**config.mk**
```make
export PLATFORM = ihp-sg13g2
export DESIGN_NAME = distribuidor_cartas_flat
export DESIGN_NICKNAME = d
export VERILOG_FILES = /design/src/rtl/distribuidor_cartas_if.sv /design/src/rtl/distribuidor_cartas.sv /design/src/flat_wrapper.sv
export SDC_FILE = /design/constraint.sdc
export NUM_CORES = 1
export LEC_CHECK = 0
export BUFFER_PORTS_ARGS = -buffer_cell sg13g2_buf_2
export CORE_ASPECT_RATIO = 0.9
export CORE_MARGIN = 35
export CORE_UTILIZATION = 52
export DETAILED_ROUTE_END_ITERATION = 8
export PLACE_DENSITY = 0.78
export SYNTH_ARGS = -nofsm -noshare
export SYNTH_HDL_FRONTEND = slang
export SYNTH_SLANG_ARGS = --single-unit
```
**constraint.sdc**
```tcl
create_clock -name clock -period 1.1 [get_ports clock]
set_input_delay 0.165 -clock clock [delete_from_list [all_inputs] [get_ports clock]]
set_output_delay 0.165 -clock clock [all_outputs]
set_load 0.03 [all_outputs]
```
**src/rtl/distribuidor_cartas_if.sv**
```systemverilog
// -----------------------------------------------------------------------------
// distribuidor_cartas_if
// Groups every signal between the card dealer, the game FSM/scoring logic and
// the deck memory.
//   master : environment side (game logic + deck memory)
//   slave  : the dealer controller (distribuidor_cartas)
// Signals:
//   start_round      game -> dealer   one-cycle pulse, begin a new round
//   embaralhar_start dealer -> deck   one-cycle shuffle request
//   embaralhar_ok    deck -> dealer   shuffle finished (level)
//   ler_endereco     dealer -> deck   deck read address
//   q                deck -> dealer   card value at ler_endereco (combinational)
//   req_jogador      game -> dealer   player card request
//   req_banca        game -> dealer   dealer card request
//   card_valid       dealer -> game   one-cycle strobe for card_value/card_dest
//   card_value       dealer -> game   dealt card value
//   card_dest        dealer -> game   0 = player, 1 = dealer
//   cnt_jogador      dealer -> game   cards dealt to player this round
//   cnt_banca        dealer -> game   cards dealt to dealer this round
//   pronto           dealer -> game   opening hand done, requests accepted
//   deck_empty       dealer -> game   whole deck dealt
//   erro_shuffle     dealer -> game   sticky shuffle timeout flag
// -----------------------------------------------------------------------------
interface distribuidor_cartas_if;
    logic       start_round;
    logic       embaralhar_start;
    logic       embaralhar_ok;
    logic [5:0] ler_endereco;
    logic [3:0] q;
    logic       req_jogador;
    logic       req_banca;
    logic       card_valid;
    logic [3:0] card_value;
    logic       card_dest;
    logic [3:0] cnt_jogador;
    logic [3:0] cnt_banca;
    logic       pronto;
    logic       deck_empty;
    logic       erro_shuffle;

    modport master (
        output start_round, embaralhar_ok, q, req_jogador, req_banca,
        input  embaralhar_start, ler_endereco, card_valid, card_value,
               card_dest, cnt_jogador, cnt_banca, pronto, deck_empty,
               erro_shuffle
    );

    modport slave (
        input  start_round, embaralhar_ok, q, req_jogador, req_banca,
        output embaralhar_start, ler_endereco, card_valid, card_value,
               card_dest, cnt_jogador, cnt_banca, pronto, deck_empty,
               erro_shuffle
    );
endinterface

```
**src/rtl/distribuidor_cartas.sv**
```systemverilog
// -----------------------------------------------------------------------------
// distribuidor_cartas
// Dealer controller for one blackjack table. Requests a deck shuffle on the
// first round after reset, deals the opening hand (player, dealer, player,
// dealer) and then serves player/dealer card requests, player first. It is the
// only driver of the deck read address; card values come back registered one
// cycle after the read.
// Ports:
//   clock : system clock, rising edge
//   reset : synchronous active-high reset
//   bus   : distribuidor_cartas_if.slave (see interface for signal list)
// -----------------------------------------------------------------------------
module distribuidor_cartas #(
    parameter int DECK_SIZE       = 52,
    parameter int INIT_CARDS      = 4,
    parameter int SHUFFLE_TIMEOUT = 1023
) (
    input  logic                  clock,
    input  logic                  reset,
    distribuidor_cartas_if.slave  bus
);

    typedef enum logic [2:0] {
        IDLE, SHUF_REQ, SHUF_WAIT, INIT_DEAL, SERVE, EMPTY, ERROR
    } state_t;

    localparam int              TW           = $clog2(SHUFFLE_TIMEOUT + 1);
    localparam logic [5:0]      LAST_ADDR    = 6'(DECK_SIZE - 1);
    localparam logic [5:0]      DECK_END     = 6'(DECK_SIZE);
    localparam logic [3:0]      INIT_LAST    = 4'(INIT_CARDS - 1);
    localparam logic [TW-1:0]   TIMEOUT_LAST = TW'(SHUFFLE_TIMEOUT - 1);

    state_t          state;
    logic [5:0]      ptr;
    logic            shuffled;
    logic [TW-1:0]   wait_cnt;
    logic [3:0]      init_idx;

    logic            embaralhar_start;
    logic            card_valid;
    logic [3:0]      card_value;
    logic            card_dest;
    logic [3:0]      cnt_jogador;
    logic [3:0]      cnt_banca;
    logic            pronto;
    logic            deck_empty;
    logic            erro_shuffle;

    logic            deal_en;
    logic            deal_dest;

    function automatic logic [3:0] sat_inc(input logic [3:0] v);
        return (v == 4'd15) ? v : v + 4'd1;
    endfunction

    // Deal decision for this cycle. start_round in SERVE takes precedence over
    // any request; the pointer guard keeps addresses >= DECK_SIZE from ever
    // being dealt.
    always_comb begin
        // NOTE: every variable gets a default first so no path leaves it
        // unassigned, which would infer a latch.
        deal_en   = 1'b0;
        deal_dest = 1'b0;
        case (state)
            INIT_DEAL: begin
                deal_en   = 1'b1;
                deal_dest = init_idx[0];
            end
            SERVE: begin
                if (!bus.start_round) begin
                    if (bus.req_jogador) begin
                        deal_en   = 1'b1;
                        deal_dest = 1'b0;
                    end else if (bus.req_banca) begin
                        deal_en   = 1'b1;
                        deal_dest = 1'b1;
                    end
                end
            end
            default: ;
        endcase
        if (ptr >= DECK_END) deal_en = 1'b0;
    end

    // NOTE: all state here is updated with non-blocking assignments so every
    // register samples pre-edge values, independent of statement order.
    always_ff @(posedge clock) begin
        if (reset) begin
            state            <= IDLE;
            ptr              <= '0;
            shuffled         <= 1'b0;
            wait_cnt         <= '0;
            init_idx         <= '0;
            embaralhar_start <= 1'b0;
            card_valid       <= 1'b0;
            card_value       <= '0;
            card_dest        <= 1'b0;
            cnt_jogador      <= '0;
            cnt_banca        <= '0;
            pronto           <= 1'b0;
            deck_empty       <= 1'b0;
            erro_shuffle     <= 1'b0;
        end else begin
            embaralhar_start <= 1'b0;
            card_valid       <= 1'b0;
            pronto           <= 1'b0;

            case (state)
                IDLE: begin
                    if (bus.start_round) begin
                        if (!shuffled) begin
                            embaralhar_start <= 1'b1;
                            state            <= SHUF_REQ;
                        end else begin
                            // Deck already shuffled: continue from the
                            // current pointer, no rewind.
                            cnt_jogador <= '0;
                            cnt_banca   <= '0;
                            init_idx    <= '0;
                            state       <= INIT_DEAL;
                        end
                    end
                end
                SHUF_REQ: begin
                    wait_cnt <= '0;
                    state    <= SHUF_WAIT;
                end
                SHUF_WAIT: begin
                    if (bus.embaralhar_ok) begin
                        shuffled    <= 1'b1;
                        cnt_jogador <= '0;
                        cnt_banca   <= '0;
                        init_idx    <= '0;
                        state       <= INIT_DEAL;
                    end else if (wait_cnt == TIMEOUT_LAST) begin
                        erro_shuffle <= 1'b1;
                        state        <= ERROR;
                    end else begin
                        wait_cnt <= wait_cnt + 1'b1;
                    end
                end
                INIT_DEAL: begin
                    init_idx <= init_idx + 4'd1;
                    if (init_idx == INIT_LAST) begin
                        state  <= SERVE;
                        pronto <= 1'b1;
                    end
                end
                SERVE: begin
                    if (bus.start_round) begin
                        cnt_jogador <= '0;
                        cnt_banca   <= '0;
                        init_idx    <= '0;
                        state       <= INIT_DEAL;
                    end else begin
                        pronto <= 1'b1;
                    end
                end
                EMPTY, ERROR: ;
                default: state <= IDLE;
            endcase

            // Card capture overrides the state case: exhaustion must win over
            // the INIT_DEAL -> SERVE transition.
            if (deal_en) begin
                card_valid <= 1'b1;
                card_value <= bus.q;
                card_dest  <= deal_dest;
                ptr        <= ptr + 6'd1;
                if (deal_dest) cnt_banca   <= sat_inc(cnt_banca);
                else           cnt_jogador <= sat_inc(cnt_jogador);
                if (ptr == LAST_ADDR) begin
                    deck_empty <= 1'b1;
                    pronto     <= 1'b0;
                    state      <= EMPTY;
                end
            end
        end
    end

    assign bus.ler_endereco     = ptr;
    assign bus.embaralhar_start = embaralhar_start;
    assign bus.card_valid       = card_valid;
    assign bus.card_value       = card_value;
    assign bus.card_dest        = card_dest;
    assign bus.cnt_jogador      = cnt_jogador;
    assign bus.cnt_banca        = cnt_banca;
    assign bus.pronto           = pronto;
    assign bus.deck_empty       = deck_empty;
    assign bus.erro_shuffle     = erro_shuffle;

endmodule

```
**src/flat_wrapper.sv**
```systemverilog
// flat-port wrapper written by rule: the top's interface ports become plain ports
module distribuidor_cartas_flat 
#(
    parameter int DECK_SIZE       = 52,
    parameter int INIT_CARDS      = 4,
    parameter int SHUFFLE_TIMEOUT = 1023
)
  (clock, reset, bus_start_round, bus_embaralhar_ok, bus_q, bus_req_jogador, bus_req_banca, bus_embaralhar_start, bus_ler_endereco, bus_card_valid, bus_card_value, bus_card_dest, bus_cnt_jogador, bus_cnt_banca, bus_pronto, bus_deck_empty, bus_erro_shuffle);
  distribuidor_cartas_if bus_i ();
  input  logic clock;
  input  logic reset;
  input wire logic [$bits(bus_i.start_round)-1:0] bus_start_round;
  input wire logic [$bits(bus_i.embaralhar_ok)-1:0] bus_embaralhar_ok;
  input wire logic [$bits(bus_i.q)-1:0] bus_q;
  input wire logic [$bits(bus_i.req_jogador)-1:0] bus_req_jogador;
  input wire logic [$bits(bus_i.req_banca)-1:0] bus_req_banca;
  output wire logic [$bits(bus_i.embaralhar_start)-1:0] bus_embaralhar_start;
  output wire logic [$bits(bus_i.ler_endereco)-1:0] bus_ler_endereco;
  output wire logic [$bits(bus_i.card_valid)-1:0] bus_card_valid;
  output wire logic [$bits(bus_i.card_value)-1:0] bus_card_value;
  output wire logic [$bits(bus_i.card_dest)-1:0] bus_card_dest;
  output wire logic [$bits(bus_i.cnt_jogador)-1:0] bus_cnt_jogador;
  output wire logic [$bits(bus_i.cnt_banca)-1:0] bus_cnt_banca;
  output wire logic [$bits(bus_i.pronto)-1:0] bus_pronto;
  output wire logic [$bits(bus_i.deck_empty)-1:0] bus_deck_empty;
  output wire logic [$bits(bus_i.erro_shuffle)-1:0] bus_erro_shuffle;
  assign bus_i.start_round = bus_start_round;
  assign bus_i.embaralhar_ok = bus_embaralhar_ok;
  assign bus_i.q = bus_q;
  assign bus_i.req_jogador = bus_req_jogador;
  assign bus_i.req_banca = bus_req_banca;
  assign bus_embaralhar_start = bus_i.embaralhar_start;
  assign bus_ler_endereco = bus_i.ler_endereco;
  assign bus_card_valid = bus_i.card_valid;
  assign bus_card_value = bus_i.card_value;
  assign bus_card_dest = bus_i.card_dest;
  assign bus_cnt_jogador = bus_i.cnt_jogador;
  assign bus_cnt_banca = bus_i.cnt_banca;
  assign bus_pronto = bus_i.pronto;
  assign bus_deck_empty = bus_i.deck_empty;
  assign bus_erro_shuffle = bus_i.erro_shuffle;
  distribuidor_cartas #(.DECK_SIZE(DECK_SIZE), .INIT_CARDS(INIT_CARDS), .SHUFFLE_TIMEOUT(SHUFFLE_TIMEOUT)) u_core (.clock(clock), .reset(reset), .bus(bus_i));
endmodule
```
**ihp-sg13g2_excerpts/config.mk**
```make
# From ihp-sg13g2/config.mk (excerpt)
# A value set with ?= is a default, which the design's own settings replace.
export DONT_USE_CELLS += \
sg13g2_lgcp_1 \
sg13g2_sighold \
sg13g2_slgcp_1 \
sg13g2_dfrbp_2
export CORE_MARGIN ?= 17.5
export PLACE_DENSITY ?= 0.65
export MIN_ROUTING_LAYER    ?= Metal2
export MAX_ROUTING_LAYER    ?= Metal5
```
**ihp-sg13g2_excerpts/tech.lef**
```lef
# From ihp-sg13g2/lef/sg13g2_tech.lef (excerpt)
LAYER Metal2
  TYPE ROUTING ;
  DIRECTION VERTICAL ;
  PITCH 0.48 ;
  WIDTH 0.20 ;
END Metal2
LAYER Metal3
  TYPE ROUTING ;
  DIRECTION HORIZONTAL ;
  PITCH 0.42 ;
  WIDTH 0.20 ;
END Metal3
LAYER Metal4
  TYPE ROUTING ;
  DIRECTION VERTICAL ;
  PITCH 0.48 ;
  WIDTH 0.20 ;
END Metal4
LAYER Metal5
  TYPE ROUTING ;
  DIRECTION HORIZONTAL ;
  PITCH 0.42 ;
  WIDTH 0.20 ;
END Metal5
# From ihp-sg13g2/lef/sg13g2_stdcell.lef (excerpt)
SITE CoreSite
  CLASS CORE ;
  SIZE 0.48 BY 3.78 ;
END CoreSite
```
**ihp-sg13g2_excerpts/setRC.tcl**
```tcl
# From ihp-sg13g2/setRC.tcl (excerpt)
# Resistance in kohm and capacitance in pF, per um of wire. Final timing uses extracted values instead.
set_layer_rc -layer Metal2 -resistance 2.53519E-03 -capacitance 1.69121E-04
set_layer_rc -layer Metal3 -resistance 1.54329E-03 -capacitance 1.82832E-04
set_layer_rc -layer Metal4 -resistance 6.31424E-04 -capacitance 1.66454E-04
set_layer_rc -layer Metal5 -resistance 6.84051E-04 -capacitance 8.57431E-05
set_wire_rc -signal -resistance 2.07259E-03 -capacitance 1.73072E-04
set_wire_rc -clock -resistance 2.48603E-03 -capacitance 1.44812E-04
```
**ihp-sg13g2_excerpts/cells.lib**
```liberty
/* Excerpt of the cell library that the flow read, with its values unchanged. It holds, for a
   selection of cell families, the type with the most instances after synthesis (run 1). It also
   covers part of the worst setup path after layout (run 1). Some of that path's arcs have their
   delay table, in full. The other tables are samples, cut to their first index points. Other cells,
   attributes and tables are omitted. */
/* ihp-sg13g2/lib/sg13g2_stdcell_typ_1p20V_25C.lib */
library (sg13g2_stdcell_typ_1p20V_25C) {
  delay_model : table_lookup;
  capacitive_load_unit (1,pf);
  leakage_power_unit : "1pW";
  time_unit : "1ns";
  voltage_unit : "1V";
  nom_temperature : 25;
  nom_voltage : 1.2;
  operating_conditions (sg13g2_stdcell_typ_1p20V_25C) {
    process : 1;
    temperature : 25;
    voltage : 1.2;
  }
  power_lut_template (POWER_7x7ds1) {
    variable_1 : input_transition_time;
    variable_2 : total_output_net_capacitance;
  }
  lu_table_template (TIMING_DELAY_7x7ds1) {
    variable_1 : input_net_transition;
    variable_2 : total_output_net_capacitance;
  }
  power_lut_template (passive_POWER_7x1ds1) {
    variable_1 : input_transition_time;
  }
  cell (sg13g2_a21oi_1) {
    area : 9.072;
    cell_leakage_power : 114.477;
    pin (Y) {
      direction : "output";
      function : "!((A1*A2)+B1)";
      internal_power () {
        related_pin : "B1";
        rise_power (POWER_7x7ds1) {
          index_1 ("0.0186, 0.0966");
          index_2 ("0.001, 0.0234, 0.039");
          values ( \
            "0.00220478, 0.00264468, 0.0026041", \
            "0.00214634, 0.00240001, 0.00244723" \
          );
        }
      }
    }
    pin (A1) {
      direction : "input";
      capacitance : 0.00301392;
      rise_capacitance : 0.00298592;
      fall_capacitance : 0.00304192;
    }
    pin (A2) {
      direction : "input";
      capacitance : 0.00304949;
      rise_capacitance : 0.00309582;
      fall_capacitance : 0.00300316;
    }
    pin (B1) {
      direction : "input";
      capacitance : 0.00287829;
      rise_capacitance : 0.0029488;
      fall_capacitance : 0.00280779;
    }
  }
  cell (sg13g2_and2_1) {
    area : 9.072;
    pin (X) {
      direction : "output";
      function : "(A*B)";
      timing () {
        related_pin : "B";
        timing_sense : positive_unate;
        timing_type : combinational;
        cell_fall (TIMING_DELAY_7x7ds1) {
          index_1 ("0.0186, 0.0966, 0.174, 0.3294, 0.6408, 1.263, 2.5074");
          index_2 ("0.001, 0.0234, 0.039, 0.0648, 0.108, 0.18, 0.3");
          values ( \
            "0.0614448, 0.117965, 0.153018, 0.210706, 0.306659, 0.466508, 0.732921", \
            "0.0973659, 0.155017, 0.190214, 0.247848, 0.344, 0.503835, 0.770086", \
            "0.120862, 0.179861, 0.215178, 0.272913, 0.36892, 0.528953, 0.795142", \
            "0.154212, 0.216689, 0.252002, 0.309939, 0.406068, 0.566132, 0.832455", \
            "0.199945, 0.269128, 0.304506, 0.362277, 0.458214, 0.618285, 0.88465", \
            "0.256306, 0.336777, 0.373573, 0.431159, 0.526749, 0.68673, 0.952606", \
            "0.325908, 0.424188, 0.463893, 0.524454, 0.62005, 0.77953, 1.04597" \
          );
        }
      }
    }
    pin (A) {
      direction : "input";
      capacitance : 0.00254256;
      rise_capacitance : 0.00254437;
      fall_capacitance : 0.00254074;
    }
    pin (B) {
      direction : "input";
      capacitance : 0.00253612;
      rise_capacitance : 0.0025895;
      fall_capacitance : 0.00248274;
    }
  }
  cell (sg13g2_buf_1) {
    area : 7.2576;
    pin (X) {
      direction : "output";
      function : "A";
      timing () {
        related_pin : "A";
        timing_sense : positive_unate;
        timing_type : combinational;
        cell_rise (TIMING_DELAY_7x7ds1) {
          index_1 ("0.0186, 0.0966, 0.174, 0.3294, 0.6408, 1.263, 2.5074");
          index_2 ("0.001, 0.0234, 0.039, 0.0648, 0.108, 0.18, 0.3");
          values ( \
            "0.0497009, 0.115315, 0.158891, 0.230819, 0.350969, 0.551218, 0.884669", \
            "0.0829743, 0.149228, 0.192875, 0.26469, 0.385024, 0.585176, 0.91895", \
            "0.103788, 0.170779, 0.214343, 0.286279, 0.406452, 0.606907, 0.940268", \
            "0.132908, 0.202704, 0.246186, 0.317797, 0.437829, 0.63809, 0.971759", \
            "0.172056, 0.249008, 0.292117, 0.363637, 0.483223, 0.683356, 1.01661", \
            "0.224761, 0.315172, 0.358203, 0.429152, 0.5489, 0.747993, 1.08054", \
            "0.295565, 0.406667, 0.45348, 0.525325, 0.64542, 0.845755, 1.1786" \
          );
        }
      }
    }
    pin (A) {
      direction : "input";
      capacitance : 0.00226339;
      rise_capacitance : 0.00229273;
      fall_capacitance : 0.00223405;
    }
  }
  cell (sg13g2_dfrbpq_1) {
    area : 48.9888;
    cell_leakage_power : 510.516;
    pin (Q) {
      direction : "output";
      function : "IQ";
    }
    pin (CLK) {
      direction : "input";
      capacitance : 0.00276968;
      rise_capacitance : 0.00296935;
      fall_capacitance : 0.00253673;
      internal_power () {
        rise_power (passive_POWER_7x1ds1) {
          index_1 ("0.0186, 0.0966");
          values ( \
            "0.0110468, 0.0106605" \
          );
        }
      }
    }
    pin (D) {
      direction : "input";
      capacitance : 0.00141962;
      rise_capacitance : 0.00140953;
      fall_capacitance : 0.00142972;
    }
    pin (RESET_B) {
      direction : "input";
      capacitance : 0.00508666;
      rise_capacitance : 0.00509659;
      fall_capacitance : 0.00507838;
    }
    ff (IQ,IQN) {
      clear : "RESET_B'";
      clocked_on : "CLK";
      next_state : "D";
    }
  }
  cell (sg13g2_inv_1) {
    area : 5.4432;
    cell_leakage_power : 63.0032;
    pin (Y) {
      direction : "output";
      function : "!(A)";
    }
    pin (A) {
      direction : "input";
      capacitance : 0.00286745;
      rise_capacitance : 0.0029192;
      fall_capacitance : 0.00281571;
    }
  }
  cell (sg13g2_nand2_1) {
    area : 7.2576;
    cell_leakage_power : 81.2456;
    pin (Y) {
      direction : "output";
      function : "!(A*B)";
    }
    pin (A) {
      direction : "input";
      capacitance : 0.00288593;
      rise_capacitance : 0.00292764;
      fall_capacitance : 0.00284422;
    }
    pin (B) {
      direction : "input";
      capacitance : 0.00297812;
      rise_capacitance : 0.00309603;
      fall_capacitance : 0.0028602;
    }
  }
  cell (sg13g2_nor2_1) {
    area : 7.2576;
    cell_leakage_power : 82.9235;
    pin (Y) {
      direction : "output";
      function : "!(A+B)";
    }
    pin (A) {
      direction : "input";
      capacitance : 0.00304068;
      rise_capacitance : 0.00301218;
      fall_capacitance : 0.00306918;
    }
    pin (B) {
      direction : "input";
      capacitance : 0.00291906;
      rise_capacitance : 0.00299277;
      fall_capacitance : 0.00284534;
    }
  }
}
```
* Yosys cells after proc, flatten, opt, wreduce, memory -nomap -nowiden
Cells that the tools add are included.
Storage, ports and cells: register bits 42, input port bits 10, word-level logic and storage cells 100
Cells by class: add/subtract/negate cells 5, magnitude comparators 1, eq/ne operators 19, multiplexer cells 48, bitwise operators 3, reductions and logical operators 10
Operators with widths (number):
- $mux 4 | 18
- $pmux 4 s3 | 2
- $mux 3 | 7
- $mux 10 | 2
- $pmux 10 s2 | 1
- $pmux 3 s6 | 1
- $pmux 4 s4 | 1
- $add 4x1->4 const B | 3
- $mux 1 | 12
- $add 10x1->10 const B | 1
- $eq 10x10->1 const B | 1
- $ne 2x2->1 const B | 5
- $eq 3x3->1 const B | 3
- $eq 4x4->1 const B | 2
- $add 6x1->6 const B | 1
- $eq 3x2->1 const B | 2
- $eq 6x6->1 const B | 1
- $ge 6x6->1 const B | 1
- $ne 3x3->1 const B | 2
- $pmux 1 s2 | 3
- $reduce_and 3->1 | 2
- $reduce_and 5->1 | 1
- $eq 4x2->1 const B | 1
- $reduce_and 2->1 | 2
- 9 further kinds | 11

* Depth between registers and ports, before layout
Gate-level depths: netlist (run 1).
word-level depth 6, mapped depth 7, depth with buffers taken out 5

* Least setup slack after synthesis (run 1)
No wires, ideal clock.
path type register -> register, start point register u_core.state[2], end point register u_core.ptr[3] (netlist: u_core.bus.ler_endereco[3]), arrival 1.096 ns, data required time 0.982 ns, setup slack -0.114 ns, stages on the path, launching flop included 8, path buffers 2, period minus slack after synthesis 1.214 ns, cell sequence dfrbpq_1 -> buf_8 -> nor2b_1 -> nand3_1 -> a22oi_1 -> buf_2 -> nand4_1 -> mux2_1
Between the ends: word-level cells in the longest chain between the ends 3, elaborated cells between the ends (all ways) 4
RTL lines:
- from (decl) | line distribuidor_cartas.sv:33 | state_t state;
- from (signal assigned) | line distribuidor_cartas.sv:89 | state <= IDLE;
- from (signal assigned) | line distribuidor_cartas.sv:113 | state <= SHUF_REQ;
- from (signal assigned) | line distribuidor_cartas.sv:120 | state <= INIT_DEAL;
- $eq 3x3->1 / $eq 3x2->1 (equally long branches) | line distribuidor_cartas.sv:64 | case (state)
- $pmux 1 s2 * | line distribuidor_cartas.sv:64
- $mux 1 * | line distribuidor_cartas.sv:82 | if (ptr >= DECK_END) deal_en = 1'b0;
- to (signal assigned) | line distribuidor_cartas.sv:169 | ptr <= ptr + 6'd1;
- to (decl) | line distribuidor_cartas.sv:34 | logic [5:0] ptr;
Mark *: on every way between the ends. The rest lies on a longest branch, timed or not. A chain may end at the register's enable or synchronous reset.

* Worst setup path in the final report (run 1)
start point register u_core.state[1], end point register u_core.cnt_jogador[2] (netlist: u_core.bus.cnt_jogador[2])
Between the ends: word-level cells in the longest chain between the ends 4, elaborated cells between the ends (all ways) 11
RTL lines:
- $eq 3x3->1, or another cell as far along | line distribuidor_cartas.sv:64, distribuidor_cartas.sv:108
- $pmux 1 s2 / $pmux 4 s3 (equally long branches) | line distribuidor_cartas.sv:64, distribuidor_cartas.sv:108
- $mux 1 / $mux 4 (equally long branches) | line distribuidor_cartas.sv:82, distribuidor_cartas.sv:170
- $ne 3x3->1 (no line) / $mux 4 (equally long branches)
- to (signal assigned) | line distribuidor_cartas.sv:171 | else cnt_jogador <= sat_inc(cnt_jogador);
- to (decl) | line distribuidor_cartas.sv:43 | logic [3:0] cnt_jogador;
Several ways; a longest one is shown, not always the timed one.

* Cells and area after synthesis (run 1), for the excerpt's cell types
Instances and area:
- dfrbpq_1 | number 42, area 2057.5 µm²
- nand2_1 | number 28, area 203.2 µm²
- a21oi_1 | number 27, area 244.9 µm²
- nor2_1 | number 19, area 137.9 µm²
- inv_1 | number 15, area 81.6 µm²
- and2_1 | number 11, area 99.8 µm²
- buf_1 | number 8, area 58.1 µm²
- other types (23) | number 114, area 1297.2 µm²
- total | number 264, area 4180.3 µm²

* Slew, load and delay along the final worst setup path (run 1)
With extracted wires. A load is pins plus wire; the timer also models wire resistance, so a delay can differ from the table's value at that load.
Launch: path type register -> register, launch clock arrival 0.2294 ns
Arcs:
- dfrbpq_2 | pins CLK->Q, edges rise->rise, input wire delay 0.0000 ns, input transition 0.0504 ns, fanout 5, load 0.0203 pF, arc delay 0.2130 ns
- nor2b_2 | pins B_N->Y, edges rise->rise, input wire delay 0.0001 ns, input transition 0.0535 ns, fanout 4, load 0.0210 pF, arc delay 0.1546 ns
- buf_1 | pins A->X, edges rise->rise, input wire delay 0.0003 ns, input transition 0.1023 ns, fanout 1, load 0.0062 pF, arc delay 0.0998 ns
- nor2b_2 | pins B_N->Y, edges rise->rise, input wire delay 0.0001 ns, input transition 0.0369 ns, fanout 3, load 0.0192 pF, arc delay 0.1413 ns
- a221oi_1 | pins B1->Y, edges rise->fall, input wire delay 0.0002 ns, input transition 0.0966 ns, fanout 1, load 0.0045 pF, arc delay 0.0939 ns
- buf_2 | pins A->X, edges fall->fall, input wire delay 0.0000 ns, input transition 0.0813 ns, fanout 7, load 0.0327 pF, arc delay 0.1329 ns
- and2_1 | pins B->X, edges fall->fall, input wire delay 0.0007 ns, input transition 0.0630 ns, fanout 1, load 0.0062 pF, arc delay 0.0950 ns
- mux2_1 | pins A1->X, edges fall->fall, input wire delay 0.0001 ns, input transition 0.0303 ns, fanout 1, load 0.0030 pF, arc delay 0.1084 ns
End of the path: arrival 1.2698 ns, data required time 1.2087 ns, setup slack -0.0612 ns

==> results by group, run 1 <==
Setup path
  – WS Path Type: reg2reg
  – Critical path capture point type: flip-flop
  – Worst EP arrival: around 1.3 ns
  – Crit path max fanout: 7
  – Crit Reg-Reg Endpoint: u_core.bus.cnt_jogador[2]$_SDFFE_PP0P_
  – Critical path launch point type: flip-flop
  – R2R Setup Slk: -0.06 ns
  – Length in cells of the worst reg-to-reg path: 7
  – CP required: roughly 1.2 ns
  – Reg-to-reg startpoint: u_core.state[1]$_SDFF_PP0_

Route
  – WL per Instance: ~23 um
  – Antenna Violating Nets Remaining: 0
  – Vias: between 2000 and 2500
  – Drt pass-1 iters: 4
  – Initial DRC count: 156
  – Final WL: 9670 um
  – Routed vias/inst: 5.78
  – # DRC: 0

STA
  – Fin Setup TNS: -0.549 ns
  – Slew HR: 91.3%
  – Final count of pins violating max slew: 0
  – Slew @ Worst Pin: roughly 0.22 ns
  – Worst clock skew: between 0.008 and 0.009 ns
  – # setup viols final: 22
  – Final Hold Fails: 0
  – RSZ-0062 raised after global routing: true
  – Tcrit/Tclk final: 106%
  – Final worst setup slack: -0.0612 ns
  – Fmax: 861 MHz
  – Final Critical Period: between 1 and 1.5 ns
  – Max-fanout violation count: 0

Global routing
  – Largest net degree at the start of global routing: 9
  – Total gr overflow: 0
  – Antenna violations before repair: 0
  – Vias in the first global route: around 2300
  – Total track usage: between 4 and 5%
  – First-pass GRT wire length: between 10000 and 15000 um

Yosys
  – Post-synth top area share: between 40 and 50%
  – Post-synthesis register bit count: 42
  – Mapped Cells: 264
  – Dominant cells by area after synthesis: dfrbpq_1 (49%), a21oi_1 (5.9%), nand2_1 (4.9%)
  – Library cells used by synthesis: 30
  – Synth Cell Area: 4180 sq um
  – Syn. warnings: 1
  – Area leader, netlist: dfrbpq_1
  – Post-Syn Area per Cell: 15.8 sq um
  – Register area share after synthesis: around 49%

Placement
  – Port Buffers: 33
  – Routability cong.: a little under 0.5
  – DP HPWL: between 7000 and 8000 um
  – Inst Count DP: roughly 380

Die
  – IO Count: 34
  – Die X-Extent: between 150 and 200 um
  – Die Y: around 160 um
  – Die area: between 20000 and 30000 sq um
  – Core Rows: 21
  – Core Area: ~7500 sq um
  – Initial Util: between 50% and 60%
  – Tap cells: 0

Cells and area
  – Diode count: 0
  – Area Growth Syn to Fin: 33.5%
  – Fraction of layout cells with a size suffix above 1: between 20% and 30%
  – # nets final: 424
  – Final Non-Filler Cells: 418

Clocking
  – Worst skew pair latency: approximately 0.23 ns
  – Clock tree from TritonCTS: done
  – Clk slew on worst S/H paths: ~0.050 ns
  – Clk sinks: 42
  – Root Driver: buf_4
  – H-tree depth: 3
  – Clock buffer depth: 2
  – CTS Buf Count: 9

Power
  – Sequential share of power: between 60% and 70%
  – Tot Pwr: slightly above 3 mW
  – Sw frac: approximately 18%
  – Internal cell power: about 2.6 mW
  – Power Density: between 500 and 600 nW/um^2
  – Clk pwr share: a little over a fifth
  – Combinational group share of total power: between 10% and 20%
  – P_sw: between 0.5 and 0.6 mW
  – Leakage: approximately 150 nW
  – Worst vdd ir: ~0.0043 V

Min path
  – Min-delay worst type: in2reg
  – Hold path endpoint: u_core.bus.card_value[1]$_SDFFE_PP0P_
  – Min-Delay Startpoint: bus_q[1]
  – Worst Hold Depth: 3

Flow run
  – Max cap viols: 0

Run status
  – Failing checks: setup timing
  – Status: finished with violations
-- synth_stat cells, drive strengths merged --
| cell type | number |
|---|---|
| tiehi | 1 |
| and4 | 5 |
| nand3 | 12 |
| nand2b | 12 |
| xnor2 | 2 |
| and2 | 11 |
| or4 | 3 |
| or3 | 1 |
| nand3b | 1 |
| nand4 | 7 |
| nor3 | 9 |
| and3 | 1 |
| nand2 | 28 |
| a21oi | 27 |
| nor2b | 12 |
| mux2 | 8 |
| nor2 | 20 |
| or2 | 5 |
| a21o | 7 |
| buf | 11 |
| nor4 | 4 |
| inv | 15 |
| a221oi | 7 |
| o21ai | 10 |
| a22oi | 3 |
| dfrbpq | 42 |
-- cells in the final DEF, fill, tap and decap left out --
cell type  Yosys  layout
nand3_1       12      12
or2_1          5       5
tiehi          1      42
buf_8          2       6
nand2b_1      12      11
and4_1         5       5
nor2_2         1       2
nand2_2        0       8
a21o_1         7       7
dfrbpq_1      42      38
buf_1          8      55
nor2_1        19      18
a21oi_2        0       4
and3_1         1       1
nand3b_1       1       1
nand2_1       28      20
nor2b_1       10       9
a21oi_1       27      23
nor4_1         4       4
or3_1          1       1
nor3_1         9       9
nand2b_2       0       1
a221oi_1       7       7
and2_2         0       1
mux2_1         8       8
o21ai_1       10      10
buf_2          1      47
nand4_1        7       7
inv_1         15      21
xnor2_1        2       2
or4_1          3       3
and2_1        11      10
buf_4          0      10
dfrbpq_2       0       4
a22oi_1        3       3
nor2b_2        2       3
-- routing by layer --
metal | GRT usage (%) | wire length (um) | up-vias
Metal4 | 0.0520 | 567 | 0
Metal3 | 7.55 | 3860 | 96
Metal5 | 0 | 0 | -
Metal2 | 12.9 | 5250 | 1098
Metal1 | - | - | 1221
-- through the flow --
| stage | area (sq um) | hold slack (ns) | utilization [%] | setup WS (ns) |
|---|---|---|---|---|
| after global placement | 5100 | 0.280 | 68.3 | -0.0145 |
| final | 5580 | 0.112 | 74.7 | -0.0612 |
| after detailed placement | 5100 | 0.291 | 68.3 | -0.0660 |
| after CTS | 5450 | 0.0909 | 73.0 | -0.0510 |
| after global routing | 5580 | 0.0851 | 74.7 | -0.126 |
| after floorplan | 4490 | 0.255 | - | -0.0759 |
-- area by class of cell --
type | count | area, sq um
tie | 42 | 305
fill | 341 | 1890
clock inverter | 6 | 32.7
multi-input combinational | 195 | 1980
clock buffer | 9 | 131
timing repair buffer | 109 | 982
inverter | 15 | 81.6
sequential | 42 | 2060
-- kinds of logic after synthesis --
| kind of cell | after synthesis | share of synthesized area, % |
|---|---|---|
| other | 1 | 0.174 |
| muxes | 8 | 3.47 |
| DFF | 42 | 49.2 |
| buffers and inverters | 26 | 4.69 |
| AOI/OAI and AO/OA | 54 | 13.4 |
| xor gates and xnor gates | 2 | 0.694 |
| and+or+nand+nor | 131 | 28.4 |
-- timing repair --
| action | CTS | global route |
|---|---|---|
| gates resized for setup | 13 | 21 |
| hold buffers | 0 | 0 |
| endpoints found under the setup margin | 25 | 33 |
| pin swaps | 7 | 14 |
| setup buffers | 16 | 5 |
-- power groups by stage --
stage | Sequential [mW] | Combinational (mW) | Clock (mW)
after floorplan | 2.15 | 0.143 | 0
after global placement | 2.14 | 0.246 | 0
after detailed placement | 2.14 | 0.250 | 0
after CTS | 2.11 | 0.280 | 0.706
after global routing | 2.11 | 0.338 | 0.763
final | 2.12 | 0.312 | 0.676
-- worst max-delay path by stage --
stage | from | slack, ns | to | cells past startpoint
after floorplan | u_core.state[2]$_SDFF_PP0_ | -0.08 | u_core.bus.ler_endereco[3]$_SDFFE_PP0P_ | 7
after global placement | bus_start_round | -0.01 | u_core.bus.cnt_jogador[0]$_SDFFE_PP0P_ | 8
after detailed placement | u_core.state[1]$_SDFF_PP0_ | -0.07 | u_core.bus.cnt_jogador[1]$_SDFFE_PP0P_ | 7
after CTS | u_core.state[2]$_SDFF_PP0_ | -0.05 | u_core.bus.cnt_banca[2]$_SDFFE_PP0P_ | 6
after global routing | u_core.state[2]$_SDFF_PP0_ | -0.13 | u_core.bus.cnt_banca[1]$_SDFFE_PP0P_ | 7
final | u_core.state[1]$_SDFF_PP0_ | -0.06 | u_core.bus.cnt_jogador[2]$_SDFFE_PP0P_ | 7
-- flip-flops by register name, summed over array words and instances (netlist names), 3 cells and up --
name	flops
u_core.wait_cnt	10
u_core.bus.cnt_jogador	4
u_core.bus.cnt_banca	4
u_core.state	3
u_core.init_idx	4
u_core.bus.card_value	4
u_core.bus.ler_endereco	6
-- worst max-delay path, cell delays in order, from the launching register on --
cell      delay [ns]
dfrbpq_2        0.21
nor2b_2         0.15
buf_1           0.10
nor2b_2         0.14
a221oi_1        0.09
buf_2           0.13
and2_1          0.10
mux2_1          0.11
Note: power is estimated with default switching activity, not from simulation.
==> run 2: changes to the inputs <==
--- a/config.mk
+++ b/config.mk
@@ -7,7 +7,7 @@
 export LEC_CHECK = 0
 export BUFFER_PORTS_ARGS = -buffer_cell sg13g2_buf_2
 export CORE_ASPECT_RATIO = 0.9
-export CORE_MARGIN = 35
+export CORE_MARGIN = 24
 export CORE_UTILIZATION = 52
 export DETAILED_ROUTE_END_ITERATION = 8
 export PLACE_DENSITY = 0.78
==> run 2 against run 1 <==
The run still ends with setup timing unresolved. Power decreased by 1.0%. Global-route usage increased by 1.2 points. Count of clock-buffer cells in the layout unchanged. Die area decreased by 26%. Final area decreased by 1.3%. Non-clock buffer count decreased by 9. Hold slack improved by 0.0012 ns. Core utilization decreased by 0.95 points. Routed wire length decreased by 9.6%. Worst setup slack got worse by 0.083 ns. Largest cell class unchanged. Largest power group unchanged. Highest routed layer unchanged.
==> results by group, run 2 (synthesis results as in run 1) <==
Placement
  – Routability cong.: 0.472 (-4.8%)
  – Inst Count DP: 378 (-1.0%)
  – Port Buffers: 33 (unchanged)
  – DP Area: 5090 sq um (-0.32%)
  – DP HPWL: 6450 um (-8.8%)

Die
  – Tap cells: 0 (unchanged)
  – Die X-Extent: 143 um (-13%)
  – Die area: 19000 sq um (-26%)
  – Initial Util: 56.0% (unchanged)
  – Core Area: 7470 sq um (unchanged)
  – Core Rows: 21 (unchanged)
  – Die Y: 133 um (-14%)
  – IO Count: 34 (unchanged)

STA
  – Final Hold Fails: 0 (unchanged)
  – Final worst setup slack: -0.144 ns (-0.0829 ns)
  – Slew @ Worst Pin: 0.218 ns (-0.000753 ns)
  – # setup viols final: 24 (+9.1%)
  – Tcrit/Tclk final: 113% (+7.5 points)
  – Slew HR: 91.3% (about the same)
  – Worst clock skew: 0.00611 ns (-0.00235 ns)
  – RSZ-0062 raised after global routing: true
  – Final Critical Period: 1.24 ns (+0.0829 ns)
  – Fmax: 804 MHz (-6.7%)
  – Final count of pins violating max slew: 0 (unchanged)
  – Max-fanout violation count: 0 (unchanged)

Cells and area
  – Non-Filler Cell Area, Final: 5510 sq um (-1.3%)
  – Most common cell after layout, fill and taps aside: buf_2
  – Area Growth Syn to Fin: 31.8%
  – Commonest cells after routing, fill and taps aside: buf_2 (50), buf_1 (44), tiehi (42)
  – Number of flip-flops in the largest register: 10 (unchanged)
  – Most flops, register: u_core.wait_cnt
  – Fraction of layout cells with a size suffix above 1: 21.5% (+0.94 points)
  – # nets final: 415 (-2.1%)
  – Diode count: 0 (unchanged)
  – Final Non-Filler Cells: 409 (-2.2%)

Route
  – # DRC: 0 (unchanged)
  – Antenna Violating Nets Remaining: 0 (unchanged)
  – DR WL Metal3: 3630 um (-6.0%)
  – Drt pass-1 iters: 4 (unchanged)
  – Metal4 wire len: 272 um (-52%)
  – Initial DRC count: 152 (-2.6%)
  – Routed vias/inst: 5.51 (-4.7%)
  – WL per Instance: 21.4 um (-7.6%)
  – Metal2 wire length: 4840 um (-7.7%)
  – Vias: 2253 (-6.7%)
  – Final WL: 8740 um (-9.6%)

Clocking
  – Clk sinks: 42 (unchanged)
  – Clock buffer depth: 2 (unchanged)
  – Clock tree from TritonCTS: done
  – Cts hold-fix bufs: 0 (unchanged)
  – Root Driver: buf_4
  – Worst skew pair latency: 0.22 ns (about the same)
  – Clk slew on worst S/H paths: 0.05 ns (about the same)
  – H-tree depth: 3 (unchanged)
  – CTS Buf Count: 9 (unchanged)

Setup path
  – CP required: 1.18 ns (-0.03 ns)
  – WS Path Type: reg2reg
  – Crit path max fanout: 3 (-4)
  – Worst EP arrival: 1.32 ns (+0.05 ns)
  – Critical path launch point type: flip-flop
  – Critical path capture point type: flip-flop

Global routing
  – Vias in the first global route: 2308 (+1.2%)
  – First-pass GRT wire length: 13500 um (-6.3%)
  – Total gr overflow: 0 (unchanged)
  – Largest net degree at the start of global routing: 9 (unchanged)
  – Total track usage: 6.20% (+1.2 points)
  – Antenna violations before repair: 0 (unchanged)

Min path
  – Min-delay worst type: in2reg

Power
  – Leakage: 145 nW (-2.2%)
  – Worst vdd ir: 0.00937 V (+120%)
  – Power Density: 558 nW/um^2 (+0.22%)

Flow run
  – Max cap viols: 0 (unchanged)

Run status
  – Failing checks: setup timing
  – Status: finished with violations
## run 2: cell types whose count changed in the layout (fill, tap and decap cells not counted), moves of 3 or more
cell	before	now
buf_1	55	44
buf_2	47	50
nand2_1	20	24
nand2_2	8	4
nor3_1	9	6
nor3_2	0	3
## run 2: layer usage
metal / up-vias / global-route usage [%] / share of wire [%]
Metal1: 1203 / - / -
Metal2: 991 / 15.7 / 55
Metal3: 59 / 9.68 / 41
Metal4: 0 / 0.0726 / 3.1
Metal5: - / 0 / 0
## run 2: final timing paths
check                                                to                                from  cells after the start  slack [ns]
setup / recovery   u_core.bus.cnt_banca[1]$_SDFFE_PP0P_          u_core.state[2]$_SDFF_PP0_                      8       -0.14
setup reg to reg   u_core.bus.cnt_banca[1]$_SDFFE_PP0P_          u_core.state[2]$_SDFF_PP0_                      8       -0.14
hold reg to reg      u_core.bus.deck_empty$_SDFFE_PP0P_  u_core.bus.deck_empty$_SDFFE_PP0P_                      2        0.30
hold / removal    u_core.bus.card_value[3]$_SDFFE_PP0P_                            bus_q[3]                      3        0.11
## run 2: critical path, stage by stage, from the launching register on
cell and delay [ns]:
dfrbpq_2 0.19, nor2b_2 0.13, buf_1 0.08, buf_1 0.07, and4_1 0.15, a21o_1 0.09
buf_2 0.09, nand3_1 0.10, a221oi_1 0.18
## run 2: stage by stage
step	hold WS (ns)	power (mW)	setup WS [ns]	utilization (%)	setup TNS, ns
floorplan	0.255	2.29	-0.0759	-	-0.366
global placement	0.279	2.38	0.00495	68.1	0
detailed placement	0.295	2.39	-0.0685	68.1	-0.498
CTS	0.103	3.04	-0.0727	70.7	-0.329
global route	0.0941	3.18	-0.225	73.8	-4.47
finish	0.114	3.07	-0.144	73.8	-1.21
## run 2: layout make-up
| type | instances | area [sq um] |
|---|---|---|
| clock inverter | 6 | 32.7 |
| multi-input combinational | 195 | 2000 |
| tie | 42 | 305 |
| fill | 373 | 1960 |
| timing repair buffer | 100 | 896 |
| inverter | 15 | 81.6 |
| sequential | 42 | 2060 |
| clock buffer | 9 | 131 |
## run 2: where the power goes
group / internal (mW) / switching [mW] / total, mW
Clock: 0.317 / 0.348 / 0.665
Sequential: 2.10 / 0.0173 / 2.11
Combinational: 0.128 / 0.165 / 0.293
Total: 2.54 / 0.529 / 3.07
## run 2: what timing repair did
| action | in CTS | in global routing |
|---|---|---|
| pin swaps | 4 | 20 |
| setup buffers | 3 | 14 |
| endpoints found under the setup margin | 14 | 33 |
| resized for setup | 4 | 27 |
| cloned | 0 | 0 |
